File: config.mk
export PLATFORM = asap7
export DESIGN_NAME = pipe_wb_ctl
export DESIGN_NICKNAME = d
export VERILOG_FILES = /design/src/rtl/hxd32_pkg.sv /design/src/rtl/wb_scoreboard.sv /design/src/rtl/pipe_wb_ctl.sv
export SDC_FILE = /design/constraint.sdc
export NUM_CORES = 1
export LEC_CHECK = 0
export BUFFER_PORTS_ARGS = -buffer_cell BUFx4_ASAP7_75t_R
export CORE_MARGIN = 1.2
export CORE_UTILIZATION = 45
export CORNER = TC
export DETAILED_ROUTE_END_ITERATION = 16
export PLACE_DENSITY = 0.74
export SLEW_MARGIN = 20
export SYNTH_ARGS = -nofsm -noshare
export SYNTH_HDL_FRONTEND = slang
export SYNTH_SLANG_ARGS = --single-unit
File: constraint.sdc
# times in ps, capacitances in fF
create_clock -name clk_i -period 350 [get_ports clk_i]
set_input_delay 17.5 -clock clk_i [delete_from_list [all_inputs] [get_ports clk_i]]
set_output_delay 17.5 -clock clk_i [all_outputs]
set_load 0.5 [all_outputs]
File: src/rtl/hxd32_pkg.sv
// Shared types for the hxd32 write-back path: register addresses and the
// write-back arbitration state encoding.
package hxd32_pkg;

   typedef logic [4:0] reg_addr_t;

   localparam reg_addr_t REG_ZERO = 5'd0;

   typedef enum logic [1:0] {
      WB_IDLE,
      WB_WAIT,
      WB_FORCE
   } wb_state_t;

endpackage

File: src/rtl/wb_scoreboard.sv
// Per-register busy bits for in-flight MDU results, with three lookup ports
// for the decode-stage hazard check. Register x0 is never busy.
module wb_scoreboard
   import hxd32_pkg::*;
(
   input  logic      clk_i,
   input  logic      rst_n_i,
   input  logic      set_en_i,
   input  reg_addr_t set_rd_i,
   input  logic      clr_en_i,
   input  reg_addr_t clr_rd_i,
   input  reg_addr_t rs1_i,
   input  reg_addr_t rs2_i,
   input  reg_addr_t rd_i,
   output logic      busy_rs1_o,
   output logic      busy_rs2_o,
   output logic      busy_rd_o
);

   logic [31:0] r_busy;
   logic [31:0] w_busy_nxt;

   // NOTE: every combinational output gets its default first so no path
   // through the block can leave it unassigned and infer a latch.
   always_comb begin
      w_busy_nxt = r_busy;
      if (clr_en_i)
         w_busy_nxt[clr_rd_i] = 1'b0;
      // Set is applied after clear so a back-to-back issue to the same rd wins.
      if (set_en_i && (set_rd_i != REG_ZERO))
         w_busy_nxt[set_rd_i] = 1'b1;
      w_busy_nxt[0] = 1'b0;
   end

   // NOTE: state registers use non-blocking assignments so every flop samples
   // the pre-edge values regardless of process ordering.
   always_ff @(posedge clk_i or negedge rst_n_i) begin
      if (!rst_n_i)
         r_busy <= '0;
      else
         r_busy <= w_busy_nxt;
   end

   assign busy_rs1_o = r_busy[rs1_i];
   assign busy_rs2_o = r_busy[rs2_i];
   assign busy_rd_o  = r_busy[rd_i];

endmodule

File: src/rtl/pipe_wb_ctl.sv
// Write-back port arbiter: pipeline has priority over the MDU, with a
// starvation counter that freezes the pipeline so a waiting MDU result drains.
module pipe_wb_ctl
   import hxd32_pkg::*;
#(
   parameter int XLEN       = 32,
   parameter int STARVE_MAX = 4
) (
   input  logic            clk_i,
   input  logic            rst_n_i,
   input  logic            pipe_wr_en_i,
   input  reg_addr_t       pipe_rd_i,
   input  logic [XLEN-1:0] pipe_data_i,
   input  logic            mdu_valid_i,
   input  reg_addr_t       mdu_rd_i,
   input  logic [XLEN-1:0] mdu_data_i,
   output logic            mdu_ready_o,
   input  logic            iss_en_i,
   input  reg_addr_t       iss_rd_i,
   input  reg_addr_t       dec_rs1_i,
   input  reg_addr_t       dec_rs2_i,
   input  reg_addr_t       dec_rd_i,
   output logic            hazard_o,
   output logic            hold_o,
   output logic            rd_wr_en_o,
   output reg_addr_t       rd_wr_addr_o,
   output logic [XLEN-1:0] rd_wr_data_o
);

   localparam logic [3:0] STARVE_LIM = 4'(STARVE_MAX);

   wb_state_t       r_state;
   wb_state_t       w_state_nxt;
   logic [3:0]      r_cnt;
   logic [3:0]      w_cnt_nxt;
   logic [3:0]      w_run;
   logic            r_hold;
   logic            r_wr_en;
   reg_addr_t       r_wr_addr;
   logic [XLEN-1:0] r_wr_data;
   logic            w_force;
   logic            w_pipe_gnt;
   logic            w_busy_rs1;
   logic            w_busy_rs2;
   logic            w_busy_rd;

   assign w_force     = (r_state == WB_FORCE);
   assign mdu_ready_o = mdu_valid_i & (w_force | ~pipe_wr_en_i);
   assign w_pipe_gnt  = pipe_wr_en_i & ~w_force;

   // Blocked cycles seen so far including this one; IDLE starts a fresh run.
   assign w_run = (r_state == WB_IDLE) ? 4'd1 : r_cnt + 4'd1;

   always_comb begin
      w_state_nxt = r_state;
      w_cnt_nxt   = r_cnt;
      if (!mdu_valid_i || mdu_ready_o) begin
         w_state_nxt = WB_IDLE;
         w_cnt_nxt   = 4'd0;
      end else begin
         case (r_state)
            WB_IDLE, WB_WAIT: begin
               if (w_run >= STARVE_LIM) begin
                  w_state_nxt = WB_FORCE;
                  w_cnt_nxt   = STARVE_LIM;
               end else begin
                  w_state_nxt = WB_WAIT;
                  w_cnt_nxt   = w_run;
               end
            end
            default: begin
               w_state_nxt = r_state;
               w_cnt_nxt   = r_cnt;
            end
         endcase
      end
   end

   always_ff @(posedge clk_i or negedge rst_n_i) begin
      if (!rst_n_i) begin
         r_state <= WB_IDLE;
         r_cnt   <= 4'd0;
         r_hold  <= 1'b0;
      end else begin
         r_state <= w_state_nxt;
         r_cnt   <= w_cnt_nxt;
         r_hold  <= (w_state_nxt == WB_FORCE);
      end
   end

   // Address/data hold their last value when nobody is granted.
   always_ff @(posedge clk_i or negedge rst_n_i) begin
      if (!rst_n_i) begin
         r_wr_en   <= 1'b0;
         r_wr_addr <= REG_ZERO;
         r_wr_data <= '0;
      end else if (w_pipe_gnt) begin
         r_wr_en   <= (pipe_rd_i != REG_ZERO);
         r_wr_addr <= pipe_rd_i;
         r_wr_data <= pipe_data_i;
      end else if (mdu_ready_o) begin
         r_wr_en   <= (mdu_rd_i != REG_ZERO);
         r_wr_addr <= mdu_rd_i;
         r_wr_data <= mdu_data_i;
      end else begin
         r_wr_en   <= 1'b0;
      end
   end

   wb_scoreboard u_scoreboard (
      .clk_i      (clk_i),
      .rst_n_i    (rst_n_i),
      .set_en_i   (iss_en_i),
      .set_rd_i   (iss_rd_i),
      .clr_en_i   (mdu_ready_o),
      .clr_rd_i   (mdu_rd_i),
      .rs1_i      (dec_rs1_i),
      .rs2_i      (dec_rs2_i),
      .rd_i       (dec_rd_i),
      .busy_rs1_o (w_busy_rs1),
      .busy_rs2_o (w_busy_rs2),
      .busy_rd_o  (w_busy_rd)
   );

   assign hazard_o     = w_busy_rs1 | w_busy_rs2 | w_busy_rd;
   assign hold_o       = r_hold;
   assign rd_wr_en_o   = r_wr_en;
   assign rd_wr_addr_o = r_wr_addr;
   assign rd_wr_data_o = r_wr_data;

endmodule

==> run metrics, run 1 <==
Distinct cells, synth 26; crit-path max FO 4; final setup fails 0; clock-pin slew on the worst setup and hold paths 24 ps; Final ANT Viol Nets 0; Netlist Area Pre-Place roughly 73 sq um; Die Footprint ~230 sq um; # rows 46; First-pass DRT Iterations 4; leading area contributor after synthesis DFFASRHQNx1; status finished clean; Initial Utilization between 40% and 50%; Fin Clk Skew approximately 4.0 ps; headroom to the max-slew limit 35.3%; critical path class flip-flop to primary output; synth warn 1; number of global-route vias before repair 6,129; Top Ports 140; CP arrival 324 ps; Worst VDD drop around 2100 uV; Hold Vio Cnt, Final 0; placer congestion estimate around 0.58; Root Buffer BUFx4; HP Class input pin to flip-flop; # fillers 825; worst-skew pair later-pin latency 64 ps; flops & latches, synth 75; post-synth top area share 39.1%; synthesized area per cell 0.123 sq um; CTS Buffer Depth 2; crit path time final about 340 ps; Critical Path Sink Type primary output; Core Region approximately 160 sq um; crit start category flip-flop; first-pass GRT wire length just under 3000 um; Final Util 62.8%; H-tree lvl count 3; Post-Route Setup TNS 0 ps; final worst path period share between 90% and 100%; largest net degree at the start of global routing 76; share of layout cells above drive strength 1 43.4%; fmax 2930 MHz; P&R area growth vs syn 35.5%; Wirelength per Cell 1.91 um; DRT Wirelength 1860 um; Req. time, crit path 333 ps; worst-margin pin slew 207 ps; clock tree sinks 75; Num CTS Buffers 9; Tot GR Track Use roughly a tenth; Final Max Slew Viols 0; drt drc 0; Synth area leaders DFFASRHQNx1 (39%), OA211x2 (13%), NAND2x1 (9.1%); DP HPWL 1420 um; GRT overflow 0; DR vias between 6,000 and 7,000; Die W 15.1 um; Layout Nets 976; TritonCTS clock tree built; IO buf count 139; Fin Hold WS approximately 5.9 ps; Lkg Pwr 0.0723 uW; RSZ-0062 raised after global routing true; Seq/Total Area, Yosys roughly two fifths; die height 15.1 um; DRT iter0 DRCs 187; Pwr per Cell Area 7120 nW/um^2; antenna cells 0; post-synthesis cell count 592; Vias/cell 6.59; max cap viols 0
critical path: stages (launching register included):
cell and delay (ps):
DFFASRHQNx1 77, NAND2x1 13, OA211x2 36, OR3x1 28, AO21x1 22, AO32x1 31, AO221x1 33, BUFx4f 19
per-stage QoR:
step           power (uW)  std cells  cell area [sq um]  setup WS (ps)
2_1_floorplan         449        666               75.9           97.7
3_3_place_gp          521        867               90.2           79.3
3_5_place_dp          525        867               90.2           74.7
4_1_cts               698        970               98.1          0.874
5_1_grt               726        974               98.5          -3.04
6_report              701        974               98.5           8.57
power by group:
part           switching, uW  internal, uW
sequential              32.4           256
combinational            108           143
clock                   93.2          68.0
per-layer routing:
layer,vias to the layer above,GRT usage (%),routed length (um)
M7,-,0,0
M5,0,3.24,76
M4,86,4.00,218
M1,2478,-,-
M2,3410,21.9,656
M3,447,20.0,907
M6,0,0,0
layout make-up:
class	instances	area, sq um	share of cell area [%]
clock buffers	11	1.20	1.21
clock inverters	5	0.437	0.444
inverters	128	5.60	5.68
multi-input cells	355	35.6	36.2
flip-flops and latches	75	28.4	28.9
well taps	92	2.68	2.72
tie cells	75	3.28	3.33
repair buffers	233	21.3	21.6
state kept, by name (all words and copies together), names as in the netlist:
| register | cells |
|---|---|
| hold_o | 1 |
| rd_wr_data_o | 32 |
| r_cnt | 3 |
| u_scoreboard.r_busy | 31 |
| rd_wr_en_o | 1 |
| rd_wr_addr_o | 5 |
| r_state | 2 |
cell families (layout without fill, tap and decap cells):
logic type             count (synthesis)  after routing  share of synthesized area (%)
other                                  1             75                         0.0602
buffers and inverters                161            377                           11.9
and+or+nand+nor                      147            147                           17.8
AOI/OAI and AO/OA                    208            208                           31.2
DFF                                   75             75                           39.1
cell usage in the layout, fill, tap and decap left out, drive strengths merged:
cell type / synthesis / routed
OA33: 4 / 4
DFFASRHQN: 75 / 75
AO221: 2 / 2
OR5: 1 / 1
AOI211: 1 / 1
AOI22: 2 / 2
BUF: 33 / 244
AO32: 1 / 1
AND4: 3 / 3
OAI22: 2 / 2
INV: 128 / 133
OR3: 29 / 29
AO21: 47 / 47
OA21: 39 / 39
NOR2: 6 / 6
AND2: 8 / 8
TIEHI: 1 / 75
OA211: 78 / 78
AND3: 19 / 19
OR2: 5 / 5
NAND2: 76 / 76
OAI21: 32 / 32
cells in the mapped netlist, drive strengths merged:
cell and instances:
OR5 1, AND4 3, INV 128, OA33 4
DFFASRHQN 75, AO21 47, NAND2 76, AND2 8
OA211 78, AOI211 1, BUF 33, AO32 1
AO221 2, TIEHI 1, OA21 39, OR2 5
AND3 19, AOI22 2, OAI21 32, OR3 29
OAI22 2, NOR2 6
path summary, 6_finish.rpt:
check                                         from                 endpoint  slack, ps  cells after the start
max                        u_scoreboard.r_busy[19]                 hazard_o          9                      7
min                                    mdu_valid_i                 r_cnt[1]          6                      3
max reg2reg                             r_state[0]          rd_wr_addr_o[2]         65                      6
min reg2reg                u_scoreboard.r_busy[12]  u_scoreboard.r_busy[12]         69                      2
max in group asynchronous                  rst_n_i         rd_wr_data_o[21]        266                      4
min in group asynchronous                  rst_n_i         rd_wr_data_o[19]          6                      3
timing repair:
action / CTS / global route
gates resized for setup: 0 / 1
setup endpoints to repair: 0 / 1
hold buffers: 87 / 1
setup buffers: 0 / 3
endpoints found under the hold margin: 131 / 6
Note: power is estimated with default switching activity, not from simulation.
==> inputs of run 2 (changes only) <==
--- a/config.mk
+++ b/config.mk
@@ -5,6 +5,7 @@
 export SDC_FILE = /design/constraint.sdc
 export NUM_CORES = 1
 export LEC_CHECK = 0
+export ABC_AREA = 1
 export BUFFER_PORTS_ARGS = -buffer_cell BUFx4_ASAP7_75t_R
 export CORE_MARGIN = 1.2
 export CORE_UTILIZATION = 45
==> run 2 against run 1 <==
Effect of this change:
- sequential share of layout area down 0.45 points
- core utilization down 1.2 points
- combinational power down 3%
- synthesized cell count down 7.1%
==> run metrics, run 2 <==
Tot GR Track Use 10.2% (+0.19 points); share of layout cells above drive strength 1 34.3% (-9.1 points); first-pass GRT wire length 3060 um (+2.8%); ys flop type DFFASRHQNx1; # rows 47 (+2.2%); Layout Nets 945 (-3.2%); DP HPWL 1430 um (+0.87%); crit start category flip-flop; final worst path period share 91.9% (-5.6 points); leading area contributor after synthesis DFFASRHQNx1; post-synth top area share 38.1% (-1.0 points); clock-pin slew on the worst setup and hold paths 25 ps (about the same); IO buf count 139 (unchanged); Final ANT Viol Nets 0 (unchanged); HP Class input pin to flip-flop; critical path class flip-flop to primary output; Sw Share 36.4% (+3.1 points); sequential share of power 42.1% (+0.9 points); CP arrival 304 ps (-20 ps); crit-path max FO 50 (+46); P_sw 255 uW (+9.3%); die height 15.3 um (+1.1%); clock tree sinks 75 (unchanged); Lkg Pwr 0.0686 uW (-5.0%); crit path time final 322 ps (-19.7 ps); Netlist Area Pre-Place 74.7 sq um (+2.7%); GRT overflow 0 (unchanged); post-synthesis cell count 550 (-7.1%); flops & latches, synth 75 (unchanged); async set-reset flop share out of synthesis 100% (unchanged); max cap viols 0 (unchanged); hold path depth 3 (unchanged); global routing's busiest layer M2; Pwr per Cell Area 7000 nW/um^2 (-1.7%); Fin Clk Skew 4.21 ps (+0.234 ps); DRT iter0 DRCs 196 (+4.8%); Critical Path Sink Type primary output; synth warn 1 (unchanged); Hold Vio Cnt, Final 0 (unchanged); Worst R2R Path Depth 7 (+1); CTS resizes 0 (unchanged); drt drc 0 (unchanged); TritonCTS clock tree built; headroom to the max-slew limit 30.6% (-4.7 points); Post-Route Setup TNS 0 ps (unchanged); M3 usage 20.7% (+0.68 points); largest net degree at the start of global routing 76 (unchanged); antenna cells 0 (unchanged); most frequent cells in the layout BUFx4 (148), BUFx2 (111), DFFASRHQNx1 (75), TIEHIx1 (75), INVx1 (74); clock power share 23.3% (+0.3 points); status finished clean; Worst VDD drop 2020 uV (-3.7%); placer congestion estimate 0.597 (+3.1%); Seq/Total Area, Yosys 38.1% (-1.0 points); Initial Utilization 46.0% (-0.33 points); Synth area leaders DFFASRHQNx1 (38%), OAI21x1 (11%), AO221x1 (6.6%); Req. time, crit path 333 ps (about the same); final setup fails 0 (unchanged); DP Area 90.4 sq um (+0.24%); most common cell after layout, fill and taps aside BUFx4; Die W 15.3 um (+1.1%); Root Buffer BUFx4; synth cell count leaders DFFASRHQNx1 (75), INVx1 (74), OAI21x1 (70); Die Footprint 234 sq um (+2.3%); number of global-route vias before repair 6,242 (+1.8%); fmax 3110 MHz (+6.1%); Num CTS Buffers 9 (unchanged); RSZ-0062 raised after global routing false; P&R area growth vs syn 33.9%; worst-margin pin slew 222 ps (+15.2 ps); CTS Buffer Depth 2 (unchanged); Distinct cells, synth 34 (+31%); Vias/cell 6.91 (+4.8%); Core Region 162 sq um (+3.5%); worst-skew pair later-pin latency 64 ps (about the same); H-tree lvl count 3 (unchanged); M4 Use GR 5.03% (+1.0 points); Int Power 445 uW (-4.8%); DRT Wirelength 1950 um (+5.1%); First-pass DRT Iterations 6 (+2); Final Max Slew Viols 0 (unchanged); most common cell in the netlist DFFASRHQNx1; Top Ports 140 (unchanged); Logic pwr share 34.7% (-1.1 points); DR vias 6,527 (+1.7%); synthesized area per cell 0.136 sq um (+11%); max reg flops 32 (unchanged); Wirelength per Cell 2.07 um (+8.3%); post-route cell area 100 sq um (+1.6%); GR Util M2 21.1% (-0.74 points)
-- run 2: changes by cell type in the layout (fill, tap and decap cells not counted), moves of 36 or more --
cell | previous run | this run
OA211x2 | 78 | 1
INVx1 | 128 | 74
NAND2x1 | 76 | 28
NOR2x1 | 6 | 50
OAI21x1 | 32 | 70
OA21x2 | 39 | 3
-- run 2: critical path, stage by stage (launching register included) --
cell and delay (ps):
DFFASRHQNx1 75, INVx4 17, NAND2x2 13, NAND2x2 20, AND2x4 54, BUFx4 45
-- run 2: layer usage --
metal  wire (um)  share of wire (%)
M3           953                 49
M2           653                 33
M5            64                3.3
M7             0                  0
M4           280                 14
M6             0                  0
-- run 2: kinds of logic (layout without fill, tap and decap cells) --
family / count (synthesis) / count (layout) / share of synthesized area, %
other cells: 1 / 75 / 0.0585
simple gates: 155 / 155 / 18.9
buf+inv: 120 / 347 / 11.3
flops: 75 / 75 / 38.1
compound gates: 199 / 199 / 31.7
-- run 2: power groups by stage --
stage,clock network [uW],logic [uW],registers [uW]
after floorplan,0,155,289
after global placement,0,212,299
after detailed placement,0,215,300
after CTS,162,240,293
after global routing,170,255,296
final,163,243,294
-- run 2: path summary, 6_finish.rpt --
check,start,slack [ps],end
setup / recovery,r_state[1],28,mdu_ready_o
hold / removal,mdu_rd_i[4],3,rd_wr_addr_o[4]
setup reg to reg,r_state[1],58,u_scoreboard.r_busy[22]
hold reg to reg,u_scoreboard.r_busy[29],67,u_scoreboard.r_busy[29]
max in group asynchronous,rst_n_i,270,rd_wr_data_o[8]
min in group asynchronous,rst_n_i,5,rd_wr_data_o[9]
-- run 2: metrics by stage --
step / cells / power, uW / setup slack, ps / util [%] / hold WS [ps]
5_1_grt: 945 / 720 / 16.8 / 61.6 / 0.151
4_1_cts: 941 / 695 / 8.90 / 61.4 / 0.0674
6_report: 945 / 700 / 28.3 / 61.6 / 2.85
3_3_place_gp: 819 / 511 / 66.6 / 55.7 / 52.3
3_5_place_dp: 819 / 515 / 64.9 / 55.7 / 52.6
2_1_floorplan: 624 / 444 / 107 / - / -3.66
-- run 2: final cells by class --
| cell class | count | area, sq um |
|---|---|---|
| timing repair buffer | 251 | 22.4 |
| fill | 799 | 62.4 |
| tap | 94 | 2.74 |
| clock inverter | 5 | 0.437 |
| sequential | 75 | 28.4 |
| multi-input combinational | 354 | 37.8 |
| tie | 75 | 3.28 |
| inverter | 80 | 3.75 |
| clock buffer | 11 | 1.20 |
-- run 2: what timing repair did --
action | 4_1_cts | 5_1_grt
setup buffers | 1 | 0
gates cloned | 0 | 0
hold buffers | 105 | 5
setup endpoints to repair | 1 | 1
endpoints found under the hold margin | 115 | 10
==> inputs of run 3 (changes only) <==
--- a/config.mk
+++ b/config.mk
@@ -10,9 +10,12 @@
 export CORE_MARGIN = 1.2
 export CORE_UTILIZATION = 45
 export CORNER = TC
+export CTS_CLUSTER_DIAMETER = 50
 export DETAILED_ROUTE_END_ITERATION = 16
-export PLACE_DENSITY = 0.74
+export PLACE_DENSITY = 0.73
 export SLEW_MARGIN = 20
 export SYNTH_ARGS = -nofsm -noshare
 export SYNTH_HDL_FRONTEND = slang
+export SYNTH_HIERARCHICAL = 1
+export SYNTH_MINIMUM_KEEP_SIZE = 0
 export SYNTH_SLANG_ARGS = --single-unit
==> constraint.sdc (replaced) <==
# times in ps, capacitances in fF
create_clock -name clk_i -period 400 [get_ports clk_i]
set_input_delay 20 -clock clk_i [delete_from_list [all_inputs] [get_ports clk_i]]
set_output_delay 20 -clock clk_i [all_outputs]
set_load 0.5 [all_outputs]
==> run 3 against run 2 <==
Effect of this change:
- the run now ends with negative hold slack unresolved
- first-iteration DRC count fell by 67%
- cell count rose by 13%
- global-route usage fell by 1.0 points
- critical path depth fell by 1
- critical endpoint unchanged
- largest cell class unchanged
==> run metrics, run 3 <==
Req. time, crit path 380 ps (+47 ps); antenna cells 0 (unchanged); flops & latches, synth 75 (unchanged); clock tree sinks 75 (unchanged); DRT iter0 DRCs 64 (-67%); async set-reset flop share out of synthesis 100% (unchanged); post-synth top area share 34.1% (-4.0 points); max cap viols 0 (unchanged); crit start category flip-flop; worst-skew pair later-pin latency 63 ps (-2 ps); Netlist Area Pre-Place 83.5 sq um (+12%); TritonCTS clock tree built; Final ANT Viol Nets 0 (unchanged); Critical Path Sink Type primary output; number of global-route vias before repair 6,312 (+1.1%); crit path time final ~350 ps; Adder-Cell Fraction of Synth Area 0% (unchanged); Num CTS Buffers 9 (unchanged); RSZ-0062 raised after global routing false; die height 16.0 um (+4.8%); Tot GR Track Use 9.20% (-1.0 points); crit-path cells OAI21x1, AND2x4, BUFx3, BUFx4; CTS Buffer Depth 2 (unchanged); First-pass DRT Iterations 4 (-2); final setup fails 0 (unchanged); # rows 49 (+4.3%); Vias/cell 6.24 (-9.6%); most frequent cells in the layout BUFx4 (148), NAND2x1 (130), BUFx2 (108); HP Class input pin to asynchronous set/reset pin; final worst path period share 88.1%; register area 28.4 sq um (unchanged); failing checks negative hold slack; XOR/XNOR Fraction of Synth Area 0% (unchanged); first-pass GRT wire length 3100 um (+1.3%); most common cell after layout, fill and taps aside BUFx4; FF-to-FF Start r_state[1]; slowest CP cell DFFASRHQNx1; fraction of the mapped netlist area in simple logic gates 28.6% (+9.7 points); status complete, but fails checks; Initial Utilization 46.5% (+0.55 points); headroom to the max-slew limit 27.9% (-2.7 points); synth cell count leaders NAND2x1 (130), INVx1 (100), AOI21x1 (79); clock-pin slew on the worst setup and hold paths 24 ps (about the same); IO buf count 139 (unchanged); Critical R2R Capture rd_wr_addr_o[4]; ys flop type DFFASRHQNx1; Die W 16.0 um (+4.8%); worst-margin pin slew 231 ps (+8.67 ps); crit-path leading delay family buffers and inverters; FF-to-FF setup slack 96 ps (+38 ps); largest family of logic cells by synthesized area simple AND/OR/NAND/NOR gates; DR vias 6,657 (+2.0%); Seq/Total Area, Yosys 34.1% (-4.0 points); DP HPWL 1450 um (+1.5%); Post-Route Setup TNS 0 ps (unchanged); placed insts 943 (+15%); Die Footprint 257 sq um (+9.8%); Root Buffer BUFx4; P&R area growth vs syn 30.9%; GRT overflow 0 (unchanged); synth warn 33 (+32); Worst R2R Path Depth 6 (-1); Fin Hold WS -0.160 ps (-3.01 ps); DRT Wirelength 1930 um (-0.97%); Pwr per Cell Area 6040 nW/um^2 (-14%); Distinct cells, synth 26 (-24%); Top Ports 140 (unchanged); critical path class flip-flop to primary output; largest net degree at the start of global routing 76 (unchanged); M4 WL 243 um (-13%); non-filler cells, final 1,066 (+13%); Layout Nets 1,062 (+12%); post-synthesis cell count 661 (+20%); crit-path max FO 32 (-36%); # fillers 906 (+13%); M3 WL 918 um (-3.7%); CP max stage delay 73 ps (-2 ps); max reg flops 32 (unchanged); critical path depth 4 (-1); Core Region 179 sq um (+10%); DRT M2 WL 685 um (+4.9%); Buf/Inv on CP 2 (unchanged); most common cell in the netlist NAND2x1; dpl ws 101 ps (+35.8 ps); Wirelength per Cell 1.81 um (-12%); drt drc 0 (unchanged); Final Max Slew Viols 0 (unchanged); Hold Vio Cnt, Final 1 (+1); timing endpoint of the critical path mdu_ready_o; synthesized area per cell 0.126 sq um (-7.0%); Synth area leaders DFFASRHQNx1 (34%), NAND2x1 (14%), AOI21x1 (11%); fmax approximately 2800 MHz; leading area contributor after synthesis DFFASRHQNx1; Lkg Pwr 0.0773 uW (+13%); Multi-input gate area 45.6 sq um (+21%); CP arrival 332 ps (+28 ps); H-tree lvl count 3 (unchanged); Fin Clk Skew 3.36 ps (-0.845 ps); placer congestion estimate 0.573 (-4.0%); post-route worst setup slack 47.5 ps (+19.2 ps); Critical Path Start r_state[1]; share of layout cells above drive strength 1 34.9% (+0.60 points); Compound-Gate Fraction of Synth Area 26.1% (-5.6 points); Worst VDD drop 2190 uV (+8.5%)
run 3: cell types whose count changed after synthesis, sizes merged, moves of 8 or more:
| cell | change |
|---|---|
| AOI21 | +44 |
| AO221 | -34 |
| BUF | -11 |
| AND2 | +34 |
| NAND2 | +122 |
| NOR2 | -29 |
| INV | +29 |
| OAI22 | -8 |
| AND3 | -23 |
run 3: worst min path at each step:
stage	from	to	slack, ps	cells after the start
after floorplan	rst_n_i	hold_o	-1	0
after global placement	mdu_data_i[21]	rd_wr_data_o[21]	51	3
after detailed placement	mdu_data_i[19]	rd_wr_data_o[19]	51	3
after CTS	iss_rd_i[3]	u_scoreboard/r_busy[22]	2	3
after global routing	mdu_rd_i[1]	rd_wr_en_o	2	4
final	rst_n_i	rd_wr_data_o[31]	-0.2	3
run 3: layout make-up:
class                      count  share of cell area, %
clock buffer                  14                   1.60
clock inverter                 2                  0.160
inverter                     109                   4.64
multi-input combinational    446                   41.8
sequential                    75                   26.0
tap                           98                   2.62
tie                           75                   3.00
timing repair buffer         247                   20.2
run 3: layer usage:
metal | global-route usage (%) | vias up
M2 | 19.4 | 3546
M7 | 0 | -
M5 | 3.04 | 2
M3 | 17.9 | 415
M6 | 0 | 0
M1 | - | 2609
M4 | 4.64 | 85
run 3: what timing repair did:
item,CTS,global route
hold endpoints to repair,100,4
resized for setup,0,0
hold buffers,105,2
setup buffers,0,0
run 3: kinds of logic after synthesis:
logic type             after synthesis
other                                2
flip-flops                          75
buffers and inverters              138
AO/OA/AOI/OAI                      195
AND/OR/NAND/NOR                    251
run 3: worst register-to-register path, stage by stage (launching register included):
cell and delay (ps):
DFFASRHQNx1 73, OAI21x1 47, AND2x4 61, BUFx3 53
NAND2x1 18, NAND3x1 17, BUFx2 21
run 3: through the flow:
stage	util, %	total power (uW)	hold slack (ps)	instance area, sq um
6_report	60.9	659	-0.160	109
5_1_grt	60.9	682	2.16	109
4_1_cts	60.9	658	2.25	109
3_5_place_dp	55.5	482	50.8	99.5
3_3_place_gp	55.5	480	50.5	99.5
2_1_floorplan	-	419	-1.16	86.7
run 3: where the power goes:
| group | internal [uW] | switching, uW |
|---|---|---|
| clock | 82.6 | 78.8 |
| combinational | 118 | 141 |
| sequential | 220 | 18.7 |
